### src/rtl/mem_port_arbiter_if.sv
// mem_port_arbiter_if: fetch, load/store and sram signal bundle for mem_port_arbiter
// slave modport is the arbiter side; master modport is the core plus sram side
// if_*: fetch request/grant/valid/data; ls_*: load/store request/grant/valid/data
// mem_*: shared sram address, byte-lane mask, active-low strobe, write data and drive enable
interface mem_port_arbiter_if #(
  parameter int AW = 32,
  parameter int DW = 32
);
  logic          if_req;
  logic [AW-1:0] if_addr;
  logic          if_gnt;
  logic          if_valid;
  logic [DW-1:0] if_rdata;
  logic          ls_req;
  logic          ls_we;
  logic [1:0]    ls_size;
  logic [AW-1:0] ls_addr;
  logic [DW-1:0] ls_wdata;
  logic          ls_gnt;
  logic          ls_valid;
  logic [DW-1:0] ls_rdata;
  logic [AW-1:0] mem_addr;
  logic [3:0]    mem_dsize;
  logic          mem_rwr;
  logic [DW-1:0] mem_wdata;
  logic          mem_wdata_oe;
  logic [DW-1:0] mem_rdata;
  modport slave (
    input  if_req, if_addr, ls_req, ls_we, ls_size, ls_addr, ls_wdata, mem_rdata,
    output if_gnt, if_valid, if_rdata, ls_gnt, ls_valid, ls_rdata,
    output mem_addr, mem_dsize, mem_rwr, mem_wdata, mem_wdata_oe
  );
  modport master (
    output if_req, if_addr, ls_req, ls_we, ls_size, ls_addr, ls_wdata, mem_rdata,
    input  if_gnt, if_valid, if_rdata, ls_gnt, ls_valid, ls_rdata,
    input  mem_addr, mem_dsize, mem_rwr, mem_wdata, mem_wdata_oe
  );
endinterface

### src/rtl/mem_port_arbiter.sv
// mem_port_arbiter: single-port sram arbiter/sequencer between fetch and load/store paths
// ports: clk, rts (sync active-low reset), bus (mem_port_arbiter_if.slave), busy (FSM not IDLE)
// MEM_ARB_RR_EN defined: round-robin between simultaneous requests; undefined: ls over if
// reads take IDLE->READ->IDLE, stores IDLE->WRITE(WR_CYCLES)->RECOVER->IDLE
module mem_port_arbiter #(
  parameter int AW        = 32,
  parameter int DW        = 32,
  parameter int WR_CYCLES = 1
) (
  input  logic                   clk,
  input  logic                   rts,
  mem_port_arbiter_if.slave      bus,
  output logic                   busy
);
  typedef enum logic [1:0] {IDLE, READ, WRITE, RECOVER} state_t;
  state_t        state_q, state_d;
  logic [AW-1:0] addr_q, addr_d;
  logic [DW-1:0] wdata_q, wdata_d, if_rdata_q, if_rdata_d, ls_rdata_q, ls_rdata_d;
  logic [3:0]    dsize_q, dsize_d;
  logic [1:0]    cnt_q, cnt_d;
  logic          rwr_q, rwr_d, oe_q, oe_d, own_ls_q, own_ls_d;
  logic          if_valid_q, if_valid_d, ls_valid_q, ls_valid_d;
  logic          idle, if_gnt, ls_gnt;
  logic [3:0]    ls_mask;
  assign idle    = state_q == IDLE && rts;
  assign ls_mask = bus.ls_size == 2'd0 ? 4'b0001 : bus.ls_size == 2'd1 ? 4'b0011 : 4'b1111;
`ifdef MEM_ARB_RR_EN
  // last_ls_q = 1 means ls got the most recent grant, so fetch wins the next tie
  logic last_ls_q, last_ls_d;
  assign ls_gnt    = idle && bus.ls_req && !(bus.if_req && last_ls_q);
  assign last_ls_d = ls_gnt ? 1'b1 : if_gnt ? 1'b0 : last_ls_q;
  always_ff @(posedge clk)
    last_ls_q <= !rts ? 1'b0 : last_ls_d;
`else
  assign ls_gnt = idle && bus.ls_req;
`endif
  assign if_gnt = idle && bus.if_req && !ls_gnt;
  always_comb begin
    state_d    = state_q;
    addr_d     = addr_q;
    wdata_d    = wdata_q;
    dsize_d    = dsize_q;
    cnt_d      = cnt_q;
    rwr_d      = rwr_q;
    oe_d       = oe_q;
    own_ls_d   = own_ls_q;
    if_rdata_d = if_rdata_q;
    ls_rdata_d = ls_rdata_q;
    if_valid_d = 1'b0;
    ls_valid_d = 1'b0;
    case (state_q)
      IDLE: if (ls_gnt || if_gnt) begin
        own_ls_d = ls_gnt;
        addr_d   = ls_gnt ? bus.ls_addr : bus.if_addr;
        dsize_d  = ls_gnt ? ls_mask : 4'b1111;
        wdata_d  = bus.ls_wdata;
        cnt_d    = 2'd0;
        state_d  = ls_gnt && bus.ls_we ? WRITE : READ;
        rwr_d    = !(ls_gnt && bus.ls_we);
        oe_d     = ls_gnt && bus.ls_we;
      end
      READ: begin
        state_d    = IDLE;
        dsize_d    = 4'b0000;
        ls_rdata_d = own_ls_q ? bus.mem_rdata : ls_rdata_q;
        if_rdata_d = own_ls_q ? if_rdata_q : bus.mem_rdata;
        ls_valid_d = own_ls_q;
        if_valid_d = !own_ls_q;
      end
      WRITE: if (cnt_q == 2'(WR_CYCLES - 1)) begin
        state_d = RECOVER;
        rwr_d   = 1'b1;
      end else begin
        cnt_d = cnt_q + 2'd1;
      end
      RECOVER: begin
        state_d    = IDLE;
        oe_d       = 1'b0;
        dsize_d    = 4'b0000;
        ls_valid_d = 1'b1;
      end
      default: state_d = IDLE;
    endcase
  end
  always_ff @(posedge clk) begin
    if (!rts) begin
      state_q    <= IDLE;
      addr_q     <= '0;
      wdata_q    <= '0;
      dsize_q    <= 4'b0000;
      cnt_q      <= 2'd0;
      rwr_q      <= 1'b1;
      oe_q       <= 1'b0;
      own_ls_q   <= 1'b0;
      if_rdata_q <= '0;
      ls_rdata_q <= '0;
      if_valid_q <= 1'b0;
      ls_valid_q <= 1'b0;
    end else begin
      state_q    <= state_d;
      addr_q     <= addr_d;
      wdata_q    <= wdata_d;
      dsize_q    <= dsize_d;
      cnt_q      <= cnt_d;
      rwr_q      <= rwr_d;
      oe_q       <= oe_d;
      own_ls_q   <= own_ls_d;
      if_rdata_q <= if_rdata_d;
      ls_rdata_q <= ls_rdata_d;
      if_valid_q <= if_valid_d;
      ls_valid_q <= ls_valid_d;
    end
  end
  assign bus.if_gnt       = if_gnt;
  assign bus.ls_gnt       = ls_gnt;
  assign bus.if_valid     = if_valid_q;
  assign bus.ls_valid     = ls_valid_q;
  assign bus.if_rdata     = if_rdata_q;
  assign bus.ls_rdata     = ls_rdata_q;
  assign bus.mem_addr     = addr_q;
  assign bus.mem_dsize    = dsize_q;
  assign bus.mem_rwr      = rwr_q;
  assign bus.mem_wdata    = wdata_q;
  assign bus.mem_wdata_oe = oe_q;
  assign busy             = state_q != IDLE;
endmodule

### src/flat_wrapper.sv
// flat-port wrapper written by rule: the top's interface ports become plain ports
module mem_port_arbiter_flat 
#(
  parameter int AW        = 32,
  parameter int DW        = 32,
  parameter int WR_CYCLES = 1
)
  (clk, rts, busy, bus_if_req, bus_if_addr, bus_ls_req, bus_ls_we, bus_ls_size, bus_ls_addr, bus_ls_wdata, bus_mem_rdata, bus_if_gnt, bus_if_valid, bus_if_rdata, bus_ls_gnt, bus_ls_valid, bus_ls_rdata, bus_mem_addr, bus_mem_dsize, bus_mem_rwr, bus_mem_wdata, bus_mem_wdata_oe);
  mem_port_arbiter_if #(.AW(AW), .DW(DW)) bus_i ();
  input  logic clk;
  input  logic rts;
  output logic busy;
  input wire logic [$bits(bus_i.if_req)-1:0] bus_if_req;
  input wire logic [$bits(bus_i.if_addr)-1:0] bus_if_addr;
  input wire logic [$bits(bus_i.ls_req)-1:0] bus_ls_req;
  input wire logic [$bits(bus_i.ls_we)-1:0] bus_ls_we;
  input wire logic [$bits(bus_i.ls_size)-1:0] bus_ls_size;
  input wire logic [$bits(bus_i.ls_addr)-1:0] bus_ls_addr;
  input wire logic [$bits(bus_i.ls_wdata)-1:0] bus_ls_wdata;
  input wire logic [$bits(bus_i.mem_rdata)-1:0] bus_mem_rdata;
  output wire logic [$bits(bus_i.if_gnt)-1:0] bus_if_gnt;
  output wire logic [$bits(bus_i.if_valid)-1:0] bus_if_valid;
  output wire logic [$bits(bus_i.if_rdata)-1:0] bus_if_rdata;
  output wire logic [$bits(bus_i.ls_gnt)-1:0] bus_ls_gnt;
  output wire logic [$bits(bus_i.ls_valid)-1:0] bus_ls_valid;
  output wire logic [$bits(bus_i.ls_rdata)-1:0] bus_ls_rdata;
  output wire logic [$bits(bus_i.mem_addr)-1:0] bus_mem_addr;
  output wire logic [$bits(bus_i.mem_dsize)-1:0] bus_mem_dsize;
  output wire logic [$bits(bus_i.mem_rwr)-1:0] bus_mem_rwr;
  output wire logic [$bits(bus_i.mem_wdata)-1:0] bus_mem_wdata;
  output wire logic [$bits(bus_i.mem_wdata_oe)-1:0] bus_mem_wdata_oe;
  assign bus_i.if_req = bus_if_req;
  assign bus_i.if_addr = bus_if_addr;
  assign bus_i.ls_req = bus_ls_req;
  assign bus_i.ls_we = bus_ls_we;
  assign bus_i.ls_size = bus_ls_size;
  assign bus_i.ls_addr = bus_ls_addr;
  assign bus_i.ls_wdata = bus_ls_wdata;
  assign bus_i.mem_rdata = bus_mem_rdata;
  assign bus_if_gnt = bus_i.if_gnt;
  assign bus_if_valid = bus_i.if_valid;
  assign bus_if_rdata = bus_i.if_rdata;
  assign bus_ls_gnt = bus_i.ls_gnt;
  assign bus_ls_valid = bus_i.ls_valid;
  assign bus_ls_rdata = bus_i.ls_rdata;
  assign bus_mem_addr = bus_i.mem_addr;
  assign bus_mem_dsize = bus_i.mem_dsize;
  assign bus_mem_rwr = bus_i.mem_rwr;
  assign bus_mem_wdata = bus_i.mem_wdata;
  assign bus_mem_wdata_oe = bus_i.mem_wdata_oe;
  mem_port_arbiter #(.AW(AW), .DW(DW), .WR_CYCLES(WR_CYCLES)) u_core (.clk(clk), .rts(rts), .bus(bus_i), .busy(busy));
endmodule
### config.mk
export PLATFORM = asap7
export DESIGN_NAME = mem_port_arbiter_flat
export DESIGN_NICKNAME = d
export VERILOG_FILES = /design/src/rtl/mem_port_arbiter_if.sv /design/src/rtl/mem_port_arbiter.sv /design/src/flat_wrapper.sv
export SDC_FILE = /design/constraint.sdc
export NUM_CORES = 1
export LEC_CHECK = 0
export BUFFER_PORTS_ARGS = -buffer_cell BUFx3_ASAP7_75t_R
export CAP_MARGIN = 40
export CORE_AREA = 1 1 15.8 12.4
export CORNER = TC
export CTS_BUF_LIST = BUFx4_ASAP7_75t_R BUFx8_ASAP7_75t_R BUFx16f_ASAP7_75t_R
export DETAILED_ROUTE_END_ITERATION = 10
export DIE_AREA = 0 0 16.8 13.4
export GPL_TIMING_DRIVEN = 1
export HOLD_SLACK_MARGIN = 3.0
export PLACE_DENSITY = 0.86
export SLEW_MARGIN = 20
export SYNTH_ARGS = -nofsm -noshare
export SYNTH_HDL_FRONTEND = slang
export SYNTH_SLANG_ARGS = --single-unit
### constraint.sdc
# times in ps, capacitances in fF
create_clock -name clk -period 420 [get_ports clk]
set_clock_uncertainty 15 [all_clocks]
set_input_delay 21 -clock clk [delete_from_list [all_inputs] [get_ports clk]]
set_output_delay 21 -clock clk [all_outputs]
set_load 1 [all_outputs]
# Word-level counts from Yosys, hierarchy flattened
# Index checks and enable logic that the tools add are counted.
# W data, S select, Z words.
[op_classes]
n_addsub = 1
n_eq_ne = 7
muxes = 19
bitwise = 1
n_reduce_logical = 26
[ops]
columns = ["cell", "count"]
rows = [
  ["$mux W32", 1],
  ["$mux W4", 4],
  ["$reduce_and A2 Y1", 7],
  ["$mux W2", 5],
  ["$pmux W4 S2", 1],
  ["$reduce_bool A2 Y1", 4],
  ["$logic_not A2 Y1", 3],
  ["$pmux W1 S2", 3],
  ["$pmux W2 S3", 1],
  ["$reduce_and A3 Y1", 2],
  ["$logic_and A1 B1 Y1", 5],
  ["$eq A2 B1 Y1 const B", 2],
  ["$eq A2 B2 Y1 const B", 2],
  ["$ne A2 B2 Y1 const B", 2],
  ["$pmux W2 S2", 1],
  ["$logic_not A1 Y1", 3],
  ["$mux W1", 3],
  ["$add A2 B1 Y2 const B", 1],
  ["$ne A2 B1 Y1 const B", 1],
  ["$reduce_or A2 Y1", 1],
  ["$logic_or A1 B1 Y1", 1],
  ["$not A1 Y1", 1],
]
[word_totals]
regBits = 141
inputBits = 135
out_inout_bits = 139
elab_cells = 66

# Depth between registers and ports, before layout
# Gate-level depths: netlist (run 1).
[logic_depth]
depth_word = 8
depth_mapped = 7
ltp_nobuf = 6

# Least setup slack after synthesis (run 1)
# OpenSTA, ideal clock, no wires.
[synth_timing]
path_kind = "reg2reg"
from = "reg u_core.state_q[1]"
to = "reg u_core.ls_rdata_q[18] (netlist: u_core.bus.ls_rdata[18])"
t_arrival_ps = 225.7
t_required_ps = 384.9
slack_ps = 159.2
stages_incl_launch_ff = 7
n_path_buf = 2
synth_period_minus_slack_ps = 260.8
cell_sequence = "DFFHQNx1 INVx1 OR3x1 BUFx3 BUFx3 NAND2x1 OA211x2"
[synth_between]
elab_chain_len = 2
[synth_rtl]
columns = ["item", "line", "source"]
rows = [
  ["from (decl)", "mem_port_arbiter.sv:16", "state_t state_q, state_d;"],
  ["from (signal assigned)", "mem_port_arbiter.sv:100", "state_q <= state_d;"],
  ["$eq A2 B1 Y1", "mem_port_arbiter.sv:51", "case (state_q)"],
  ["$reduce_and A2 Y1 (no line)", "--", ""],
  ["to (signal assigned)", "mem_port_arbiter.sv:109", "ls_rdata_q <= ls_rdata_d;"],
  ["to (decl)", "mem_port_arbiter.sv:18", "logic [DW-1:0] wdata_q, wdata_d, if_rdata_q, if_rdata_d, ls_rdata_q, ls_rdata_d;"],
]
# Every way passes these cells.
# A chain may end at the register's enable or synchronous reset.

# Final worst setup path (run 1)
[layout_timing]
from = "reg u_core.state_q[1]"
to = "reg u_core.ls_rdata_q[4] (netlist: u_core.bus.ls_rdata[4])"
# The elaborated chain is that of the path after synthesis.

==> results.json, run 1 <==
{
  "maxCapViolations": 0,
  "critical_path.endpoint": "u_core.bus.ls_rdata[4]$_SDFFE_PN0P_",
  "grt_pass1_vias": 7773,
  "layout_setup_ws_ps": 68.95,
  "overflow": 0,
  "crit_start": "u_core.state_q[1]$_SDFFE_PN0P_",
  "crit_path_end_kind": "register",
  "wl_mm": 3.545,
  "placedCellCount": 1010,
  "instances_no_fill": 1506,
  "ant_nets": 0,
  "fin_nets": 1546,
  "drive_gt1_frac": 0.7184,
  "grt_max_degree": 140,
  "ys_seq_area_frac": 0.4683,
  "syn_inst": 697,
  "cts.repair.resized": 0,
  "rsz0062_at_grt": "no",
  "max_freq_ghz": 2.849,
  "dpl.hpwl_mm": 1.419,
  "path_class": "register to register",
  "syn-mean-instance-area_um2": 0.1251,
  "antennaDiodeCount": 0,
  "m4_length_um": 536,
  "synth_cell_types": 21,
  "die_w_um": 16.80,
  "clk_path_buf_depth": 2,
  "cts_tree": "built",
  "wl_per_cell_um": 2.354,
  "wl_m3_mm": 1.816,
  "min_period_ps": 351.0,
  "cts_made_buffers": 17,
  "rrSetupSlack_ps": 69,
  "fin_crit_sh": 0.8358,
  "violations": "hold timing",
  "clk_latency_ps": 108,
  "grt_pass1_wl_mm": 4.008,
  "drtIter0Drc": 202,
  "layout_common_cells": "BUFx2, BUFx3, INVx1",
  "drc": 0,
  "maxSlewViolCount": 0,
  "die_h_um": 13.40,
  "hold_buffers": 212,
  "cts_num_sinks": 140,
  "cp.required_ps": 496,
  "status": "complete, but fails checks",
  "die-area_um2": 225.1,
  "vias": 10160,
  "p_total_uw": 1280,
  "m2_length_um": 992,
  "setup_tns_ps": 0,
  "final_common_cell": "BUFx2",
  "hold_viol_final": 44,
  "reg2reg_to": "u_core.bus.ls_rdata[4]$_SDFFE_PN0P_",
  "relSlewSlack": 0.1924,
  "r2r-start": "u_core.state_q[1]$_SDFFE_PN0P_",
  "areaGrowthSynthToFinish_pct": 73.84,
  "setup_viol": 0,
  "ctsHtreeMaxLevel": 4,
  "track_usage": 0.1400,
  "cp.arrival_ps": 427,
  "r2r.worst_path.cells": 7,
  "crit_chain": "INVx1, OR3x1, BUFx3, BUFx16f, NAND2x1, OA211x2, BUFx2",
  "initial_core_util": 0.5342,
  "io_pins": 274,
  "io_buffer_count": 273,
  "start_kind": "register",
  "synth_nets": 832,
  "critical_path.max_fanout": 35,
  "post-place-ws_ps": 113.5,
  "syn_area_um2": 87.17,
  "gp_congestion": 0.5556,
  "clk_pin_slew_worst_paths_ps": 14,
  "coreArea_um2": 163.2,
  "ir_drop_v": 0.004597,
  "hold_slack_ps": -29.44,
  "dr.pass1.iters": 4,
  "ys_ff_latch": 140,
  "ys_warn_count": 1,
  "p_leak_uw": 0.1622,
  "n_fill_cell": 427,
  "via_per_inst": 6.744,
  "cp_slowest_cell": "DFFHQNx1",
  "slowest_delay_ps": 68,
  "row_count": 41,
  "root_buffer": "BUFx4",
  "tightest_slew_ps": 258.4,
  "powerDensity_nw_per_um2": 8443,
  "min_path_type": "primary input to register",
  "cts_setup_buffers": 0
}
[flip-flops by register name (all words and copies together), names as in the netlist]
| name | count |
|---|---|
| u_core.bus.if_rdata | 32 |
| u_core.bus.if_valid | 1 |
| u_core.bus.ls_rdata | 32 |
| u_core.bus.ls_valid | 1 |
| u_core.bus.mem_addr | 32 |
| u_core.bus.mem_dsize | 3 |
| u_core.bus.mem_rwr | 1 |
| u_core.bus.mem_wdata | 32 |
| u_core.bus.mem_wdata_oe | 1 |
| u_core.cnt_q | 2 |
| u_core.own_ls_q | 1 |
| u_core.state_q | 2 |
[worst min path at each step]
stage / from / to / slack (ps) / depth (start not counted)
after global routing: bus_if_req / u_core.state_q[0]$_SDFFE_PN0P_ / -33 / 4
final: bus_if_req / u_core.own_ls_q$_SDFFE_PN0P_ / -29 / 5
after floorplan: bus_mem_rdata[10] / u_core.bus.if_rdata[10]$_SDFFE_PN0P_ / 25 / 1
after CTS: bus_if_addr[21] / u_core.bus.mem_addr[21]$_SDFFE_PN0P_ / -62 / 3
after detailed placement: bus_mem_rdata[3] / u_core.bus.ls_rdata[3]$_SDFFE_PN0P_ / 41 / 2
after global placement: bus_mem_rdata[12] / u_core.bus.ls_rdata[12]$_SDFFE_PN0P_ / 41 / 2
[where the power goes]
part / internal (uW) / leakage (uW) / switching [uW]
logic: 186 / 0.120 / 121
registers: 439 / 0.0313 / 15.5
clock network: 309 / 0.0106 / 209
total: 934 / 0.162 / 345
[Yosys cell counts]
cell type / n / area share
NAND2x2: 1 / 0.0017
AO21x1: 35 / 0.035
XOR2x2: 1 / 0.0018
NOR2x1: 2 / 0.0020
INVx1: 143 / 0.072
AND3x4: 1 / 0.0023
AND3x1: 10 / 0.010
OR3x1: 2 / 0.0020
INVx3: 1 / 0.00084
OAI21x1: 1 / 0.0013
OR2x2: 32 / 0.032
NAND2x1: 66 / 0.066
DFFHQNx1: 140 / 0.47
BUFx3: 6 / 0.0060
OA21x2: 74 / 0.087
OA211x2: 98 / 0.13
BUFx4f: 2 / 0.0027
AND2x2: 37 / 0.037
BUFx2: 40 / 0.033
OR4x1: 2 / 0.0023
BUFx6f: 3 / 0.0050
[per-stage QoR]
step | utilization | instance area [um2] | hold slack (ps)
final | 0.9286 | 151.5 | -29.44
after global routing | 0.9286 | 151.5 | -33.45
after CTS | 0.8160 | 133.2 | -62.06
after detailed placement | 0.6773 | 110.5 | 41.45
after global placement | 0.6753 | 110.2 | 41.37
after floorplan | - | 87.17 | 25.40
[metal layers]
layer | track usage | share of wire | vias up
M7 | 0 | 0.00028 | -
M6 | 0 | 0 | 2
M1 | - | - | 3658
M2 | 0.2747 | 0.28 | 5152
M4 | 0.07953 | 0.15 | 220
M5 | 0.05256 | 0.056 | 2
M3 | 0.2806 | 0.51 | 1122
[cell families (layout without fill, tap and decap cells)]
kind of cell,after synthesis,after routing,share of synthesized area
compound gates,208,208,0.2542
xor+xnor,1,1,0.001840
buf+inv,195,922,0.1198
flops,140,140,0.4683
simple gates,153,153,0.1559
[worst max-delay path, delay by kind of cell, from the launching register on]
kind            cells  cell delay [ps]
compound gates      1               31
flops               1               68
buf+inv             4              145
simple gates        2               56
[final cells by class]
class | count | area, um2 | area share
Timing Repair Buffer | 746 | 58.90 | 0.3887
Tap cell | 82 | 2.391 | 0.01578
Clock buffer | 19 | 5.657 | 0.03733
Sequential cell | 140 | 40.82 | 0.2694
Multi-Input combinational cell | 362 | 35.91 | 0.2370
Inverter | 144 | 6.328 | 0.04175
Clock inverter | 13 | 1.531 | 0.01010
(Power assumes the default switching activity.)
==> run 2: changes to the inputs <==
ABC_AREA = 1   (was default)
CORE_AREA = 1 1 17.1 13.3   (was 1 1 15.8 12.4)
DIE_AREA = 0 0 18.1 14.3   (was 0 0 16.8 13.4)
PLACE_DENSITY = 0.81   (was 0.86)
clock period = 330 ps   (was 420 ps; I/O delays follow)
==> run 2 against run 1 <==
Net effect:
- the flow finishes with violations (hold timing, setup timing)
- first-iteration DRC count fell by 4.0%
- non-clock buffer count grew 46
- routed wire length decreased by 7.2%
- worst setup slack got worse by 90 ps
- synthesized area grew 12%
- sequential share of layout area is 2.3 points lower
- cell area rose by 9.6%
- critical path type unchanged
- highest routed layer is now M5
==> results.json, run 2 <==
{
  "drtIter0Drc": 194,
  "fin_crit_sh": 1.064,
  "r2r.worst_path.cells": 8,
  "fin_nets": 1659,
  "cp_slowest_cell": "DFFHQNx2",
  "slowest_delay_ps": 66,
  "final_common_cell": "BUFx2",
  "ctsHtreeMaxLevel": 4,
  "io_buffer_count": 273,
  "ys_dominant_reg_cell": "DFFHQNx1",
  "n_fill_cell": 708,
  "hold_viol_final": 66,
  "drc": 0,
  "initial_core_util": 0.5001,
  "netlist.area_leader.share": 0.4189,
  "clk_latency_ps": 105,
  "dr.pass1.iters": 4,
  "path_class": "register to register",
  "dpl.hpwl_mm": 1.588,
  "p_leak_uw": 0.1616,
  "post-place-ws_ps": 45.85,
  "cp_top_family": "buffers and inverters",
  "ys_seq_area_frac": 0.4189,
  "min_period_ps": 351.1,
  "p_switching_uw": 460.4,
  "via_per_inst": 6.299,
  "max_freq_ghz": 2.848,
  "relSlewSlack": 0.3621,
  "clk_pin_slew_worst_paths_ps": 15,
  "syn_inst": 777,
  "layout_setup_ws_ps": -21.12,
  "io_pins": 274,
  "row_count": 45,
  "ys_ff_latch": 140,
  "root_buffer": "BUFx4",
  "synth.most_common_cell": "INVx1",
  "setup_viol": 8,
  "ys_warn_count": 1,
  "synthTopCellsByCount": "INVx1, DFFHQNx1, NOR2x1, AO21x1, AOI211x1",
  "cts_num_sinks": 140,
  "post-synth-top-area-cell": "DFFHQNx1",
  "maxCapViolations": 0,
  "rsz0062_at_grt": "yes",
  "cp.arrival_ps": 427,
  "wl_m3_mm": 1.714,
  "synth_nets": 912,
  "grt_pass1_wl_mm": 4.101,
  "die-area_um2": 258.8,
  "drive_gt1_frac": 0.5647,
  "violations": "hold timing, setup timing",
  "cp.required_ps": 406,
  "critical_path.max_fanout": 64,
  "grt_max_degree": 85,
  "yosys-top-cells-area": "DFFHQNx1, AOI211x1, NOR2x1",
  "syn_area_um2": 97.45,
  "syn-mean-instance-area_um2": 0.1254,
  "crit_path_end_kind": "register",
  "layout_common_cells": "BUFx2, BUFx3, INVx1",
  "die_h_um": 14.30,
  "grt_pass1_vias": 8399,
  "hold_depth": 6,
  "cts_tree": "built",
  "areaGrowthSynthToFinish_pct": 70.45,
  "m2_length_mm": 1.007,
  "ir_drop_v": 0.006955,
  "cts_made_buffers": 17,
  "p_int_uw": 1233,
  "rrSetupSlack_ps": -21,
  "die_w_um": 18.10,
  "ys_async_sr_fraction": 0,
  "pwr-share-comb": 0.239,
  "place_area_um2": 120.9,
  "fin_area_um2": 166.1,
  "wl_mm": 3.290,
  "gp_congestion": 0.5363,
  "swShare": 0.2719,
  "powerDensity_nw_per_um2": 10190,
  "synth_cell_types": 22,
  "antennaDiodeCount": 0,
  "tightest_slew_ps": 204.1,
  "min_path_type": "primary input to register",
  "clk_path_buf_depth": 2,
  "vias": 10250,
  "cp.depth": 8,
  "m4_length_um": 401,
  "wl_per_cell_um": 2.022,
  "coreArea_um2": 194.9,
  "seq_power_share": 0.342,
  "path_buf_inv": 5,
  "status": "complete, but fails checks",
  "overflow": 0,
  "maxSlewViolCount": 0,
  "start_kind": "register",
  "hold_slack_ps": -22.83,
  "clockPowerShare": 0.418,
  "crit_chain": "BUFx3, BUFx3, INVx1, AND3x1, BUFx16f, NOR2x1, AOI211x1, BUFx2",
  "track_usage": 0.1220,
  "crit_top_cell": "BUFx3",
  "ant_nets": 0
}
==> run 2: cell types whose count changed in the layout (fill, tap and decap cells not counted), moves of 34 or more <==
cell and change:
AND2x2 -34, AOI211x1 +64, AOI21x1 +39, BUFx2 +36
INVx1 +34, NOR2x1 +98, OA211x2 -66, OA21x2 -71
==> run 2: cell families after synthesis <==
kind of cell | share of synthesized area
simple gates | 0.1767
buf+inv | 0.1352
compound gates | 0.2692
flops | 0.4189
==> run 2: power by group through the flow <==
stage,logic [uW],registers [uW],clock network [uW]
after detailed placement,274,593,0
after floorplan,172,590,0
after global routing,420,580,729
after global placement,271,593,0
after CTS,326,578,710
final,405,580,708
==> run 2: final timing paths <==
path	start	endpoint
min	bus_ls_addr[9]	u_core.bus.mem_addr[9]$_SDFFE_PN0P_
min reg2reg	u_core.bus.ls_rdata[11]$_SDFFE_PN0P_	u_core.bus.ls_rdata[11]$_SDFFE_PN0P_
max reg2reg	u_core.state_q[0]$_SDFFE_PN0P_	u_core.bus.ls_rdata[13]$_SDFFE_PN0P_
max	u_core.state_q[0]$_SDFFE_PN0P_	u_core.bus.ls_rdata[13]$_SDFFE_PN0P_
==> run 2: area by class of cell <==
type,count,area (um2),area share
timing repair buffer,792,63.22,0.3806
sequential,140,40.85,0.2459
clock buffer,22,6.619,0.03985
tap,90,2.624,0.01580
inverter,178,7.829,0.04713
multi-input combinational,395,43.51,0.2619
clock inverter,10,1.458,0.008777
==> run 2: timing repair <==
item,4_1_cts,5_1_grt
hold buffers,228,272
resized for setup,6,5
gates cloned,0,0
endpoints found under the setup margin,1,9
setup buffers,3,0
hold endpoints to repair,140,140
pin swaps,0,1
==> run 2: through the flow <==
| step | power (uW) | util | hold WS [ps] | cells | setup TNS [ps] |
|---|---|---|---|---|---|
| 6_report | 1693 | 0.8525 | -22.83 | 1627 | -62.83 |
| 3_3_place_gp | 863.8 | 0.6174 | 26.43 | 1090 | 0 |
| 2_1_floorplan | 762.1 | - | 9.909 | 777 | 0 |
| 5_1_grt | 1729 | 0.8525 | -27.49 | 1627 | -49.08 |
| 4_1_cts | 1614 | 0.7492 | -76.87 | 1355 | 0 |
| 3_5_place_dp | 867.4 | 0.6207 | 26.80 | 1092 | 0 |
==> run 2: tightest hold or removal path, cell delays in order <==
cell and delay, ps:
BUFx3 12, OR4x1 17, AOI21x1 9, BUFx2 18
NOR2x1 8, BUFx2 17
==> run 2: metal layers <==
layer / global-route usage / vias up / share of wire
M4: 0.06004 / 197 / 0.12
M5: 0.04243 / 0 / 0.051
M7: 0 / - / 0
M3: 0.2429 / 774 / 0.52
M2: 0.2507 / 5303 / 0.31
M1: - / 3975 / -
M6: 0 / 0 / 0
==> run 3: changes to the inputs <==
CORE_AREA = 1 1 18 14   (was 1 1 17.1 13.3)
DIE_AREA = 0 0 19 15   (was 0 0 18.1 14.3)
PLACE_DENSITY = 0.77   (was 0.81)
clock period = 306 ps   (was 330 ps; I/O delays follow)
==> run 3 against run 2 <==
Net effect:
- the run still ends with hold timing, setup timing unresolved
- worst hold slack worse by 36 ps
- critical path depth is 1 lower
- first-iteration DRC count is 16% lower
==> results.json, run 3 (synthesis gave the netlist of run 2 again) <==
{
  "max_freq_ghz": 3.184,
  "wl_mm": 3.230,
  "post-place-ws_ps": 18.89,
  "grt_pass1_wl_mm": 4.084,
  "n_fill_cell": 871,
  "overflow": 0,
  "grt_max_degree": 85,
  "placedCellCount": 1095,
  "cp_slowest_cell": "DFFHQNx1",
  "violations": "hold timing, setup timing",
  "setup_viol": 15,
  "dr.pass1.iters": 4,
  "hold_viol_final": 30,
  "maxCapViolations": 0,
  "io_pins": 274,
  "p_int_uw": 1324,
  "final_common_cell": "BUFx2",
  "instances_no_fill": 1634,
  "min-delay-start": "bus_ls_addr[28]",
  "layout_setup_ws_ps": -8.076,
  "clk_pin_slew_worst_paths_ps": 15,
  "rsz0062_at_grt": "yes",
  "coreArea_um2": 215.2,
  "fin_nets": 1662,
  "areaGrowthSynthToFinish_pct": 72.01,
  "p_leak_uw": 0.1618,
  "cp_top_family": "buffers and inverters",
  "rrSetupSlack_ps": -8,
  "fin_crit_sh": 1.026,
  "die_h_um": 15,
  "reg2reg_to": "u_core.bus.ls_rdata[6]$_SDFFE_PN0P_",
  "hold_slack_ps": -58.75,
  "path_class": "register to register",
  "seq_power_share": 0.343,
  "relSlewSlack": 0.4651,
  "antennaDiodeCount": 0,
  "die_w_um": 19,
  "row_count": 47,
  "track_usage": 0.1100,
  "clk_path_buf_depth": 2,
  "seq_area_um2": 40.82,
  "cp.required_ps": 382,
  "swShare": 0.2725,
  "r2r-start": "u_core.state_q[0]$_SDFFE_PN0P_",
  "cts_made_buffers": 17,
  "drc": 0,
  "cts_num_sinks": 140,
  "status": "complete, but fails checks",
  "slowest_delay_ps": 63,
  "hold_depth": 4,
  "die-area_um2": 285.0,
  "tightest_slew_ps": 171.2,
  "ir_drop_v": 0.004711,
  "multi_input_area_um2": 44.24,
  "crit_path_end_kind": "register",
  "wl_per_cell_um": 1.977,
  "r2r.worst_path.cells": 7,
  "cp.arrival_ps": 390,
  "maxSlewViolCount": 0,
  "gp_congestion": 0.5572,
  "io_buffer_count": 273,
  "critical_path.max_fanout": 64,
  "start_kind": "register",
  "cts_tree": "built",
  "drive_gt1_frac": 0.5734,
  "ctsHtreeMaxLevel": 4,
  "whs_endpoint": "u_core.bus.mem_addr[28]$_SDFFE_PN0P_",
  "drtIter0Drc": 162,
  "powerDensity_nw_per_um2": 10860,
  "clockPowerShare": 0.421,
  "path_buf_inv": 4,
  "vias": 10170,
  "p_switching_uw": 496.0,
  "cp.depth": 7,
  "initial_core_util": 0.4529,
  "pwr-share-comb": 0.236,
  "p_total_uw": 1820,
  "min_period_ps": 314.1,
  "root_buffer": "BUFx4",
  "grt_pass1_vias": 8188,
  "clk_latency_ps": 107,
  "min_path_type": "primary input to register",
  "crit_chain": "BUFx6f, INVx1, AND3x2, BUFx24, NOR2x2, AOI211x1, BUFx2",
  "dpl.hpwl_mm": 1.598,
  "layout_common_cells": "BUFx2, BUFx3, INVx1",
  "via_per_inst": 6.222,
  "ant_nets": 0
}
==> run 3: changes by cell type in the layout (fill, tap and decap cells not counted), sizes merged <==
cell     change
BUF          +3
CKINVDC      +2
INV          -2
==> run 3: cell type report <==
type                            instances  share of cell area
Timing Repair Buffer                  795              0.3791
Tap cell                               94             0.01635
Inverter                              178             0.04671
Multi-Input combinational cell        395              0.2639
Sequential cell                       140              0.2435
Clock inverter                         10             0.01096
Clock buffer                           22             0.03949
==> run 3: worst reg2reg max path, delay by kind of cell, from the launching register on <==
family | cells | stage delay, ps
AND/OR/NAND/NOR | 2 | 98
flip-flops | 1 | 63
buffers and inverters | 4 | 102
AO/OA/AOI/OAI | 1 | 20
==> run 3: metrics by stage <==
step           hold slack [ps]  cell area [um2]    util  TNS, ps
2_1_floorplan            8.709            97.45       -        0
3_3_place_gp             25.01            120.6  0.5604        0
3_5_place_dp             25.81            120.9  0.5619        0
4_1_cts                 -75.84            146.2  0.6794   -7.975
5_1_grt                 -61.11            167.6  0.7790   -163.2
6_report                -58.75            167.6  0.7790   -60.11
==> run 3: how the worst max path moves through the flow <==
stage | start | to
finish | u_core.state_q[0]$_SDFFE_PN0P_ | u_core.bus.ls_rdata[6]$_SDFFE_PN0P_
global route | u_core.state_q[0]$_SDFFE_PN0P_ | u_core.bus.mem_wdata[20]$_SDFFE_PN0P_
CTS | u_core.state_q[1]$_SDFFE_PN0P_ | busy
detailed placement | u_core.state_q[1]$_SDFFE_PN0P_ | u_core.bus.mem_rwr$_SDFFE_PN1P_
global placement | u_core.state_q[1]$_SDFFE_PN0P_ | u_core.bus.mem_rwr$_SDFFE_PN1P_
floorplan | u_core.state_q[0]$_SDFFE_PN0P_ | u_core.bus.mem_wdata_oe$_SDFFE_PN0P_
==> run 3: power groups by stage <==
stage	clock network (uW)	logic, uW	registers (uW)
2_1_floorplan	0	186	636
5_1_grt	789	448	625
6_report	766	430	624
3_5_place_dp	0	296	638
3_3_place_gp	0	294	638
4_1_cts	766	349	623
==> run 3: routing by layer <==
metal / up-vias / track usage / routed length (um)
M1: 3981 / - / -
M2: 5244 / 0.2425 / 1043
M3: 760 / 0.2014 / 1619
M4: 181 / 0.06026 / 404
M5: 0 / 0.03734 / 162
M6: 0 / 0 / 0
M7: - / 0 / 0
==> run 3: timing repair <==
item                                    in CTS  in global routing
gates resized for setup                      7                 23
pin swaps                                    1                  2
gates cloned                                 0                  1
setup buffers                                0                  5
endpoints found under the hold margin      140                140
hold buffers                               228                273
endpoints found under the setup margin       2                 28
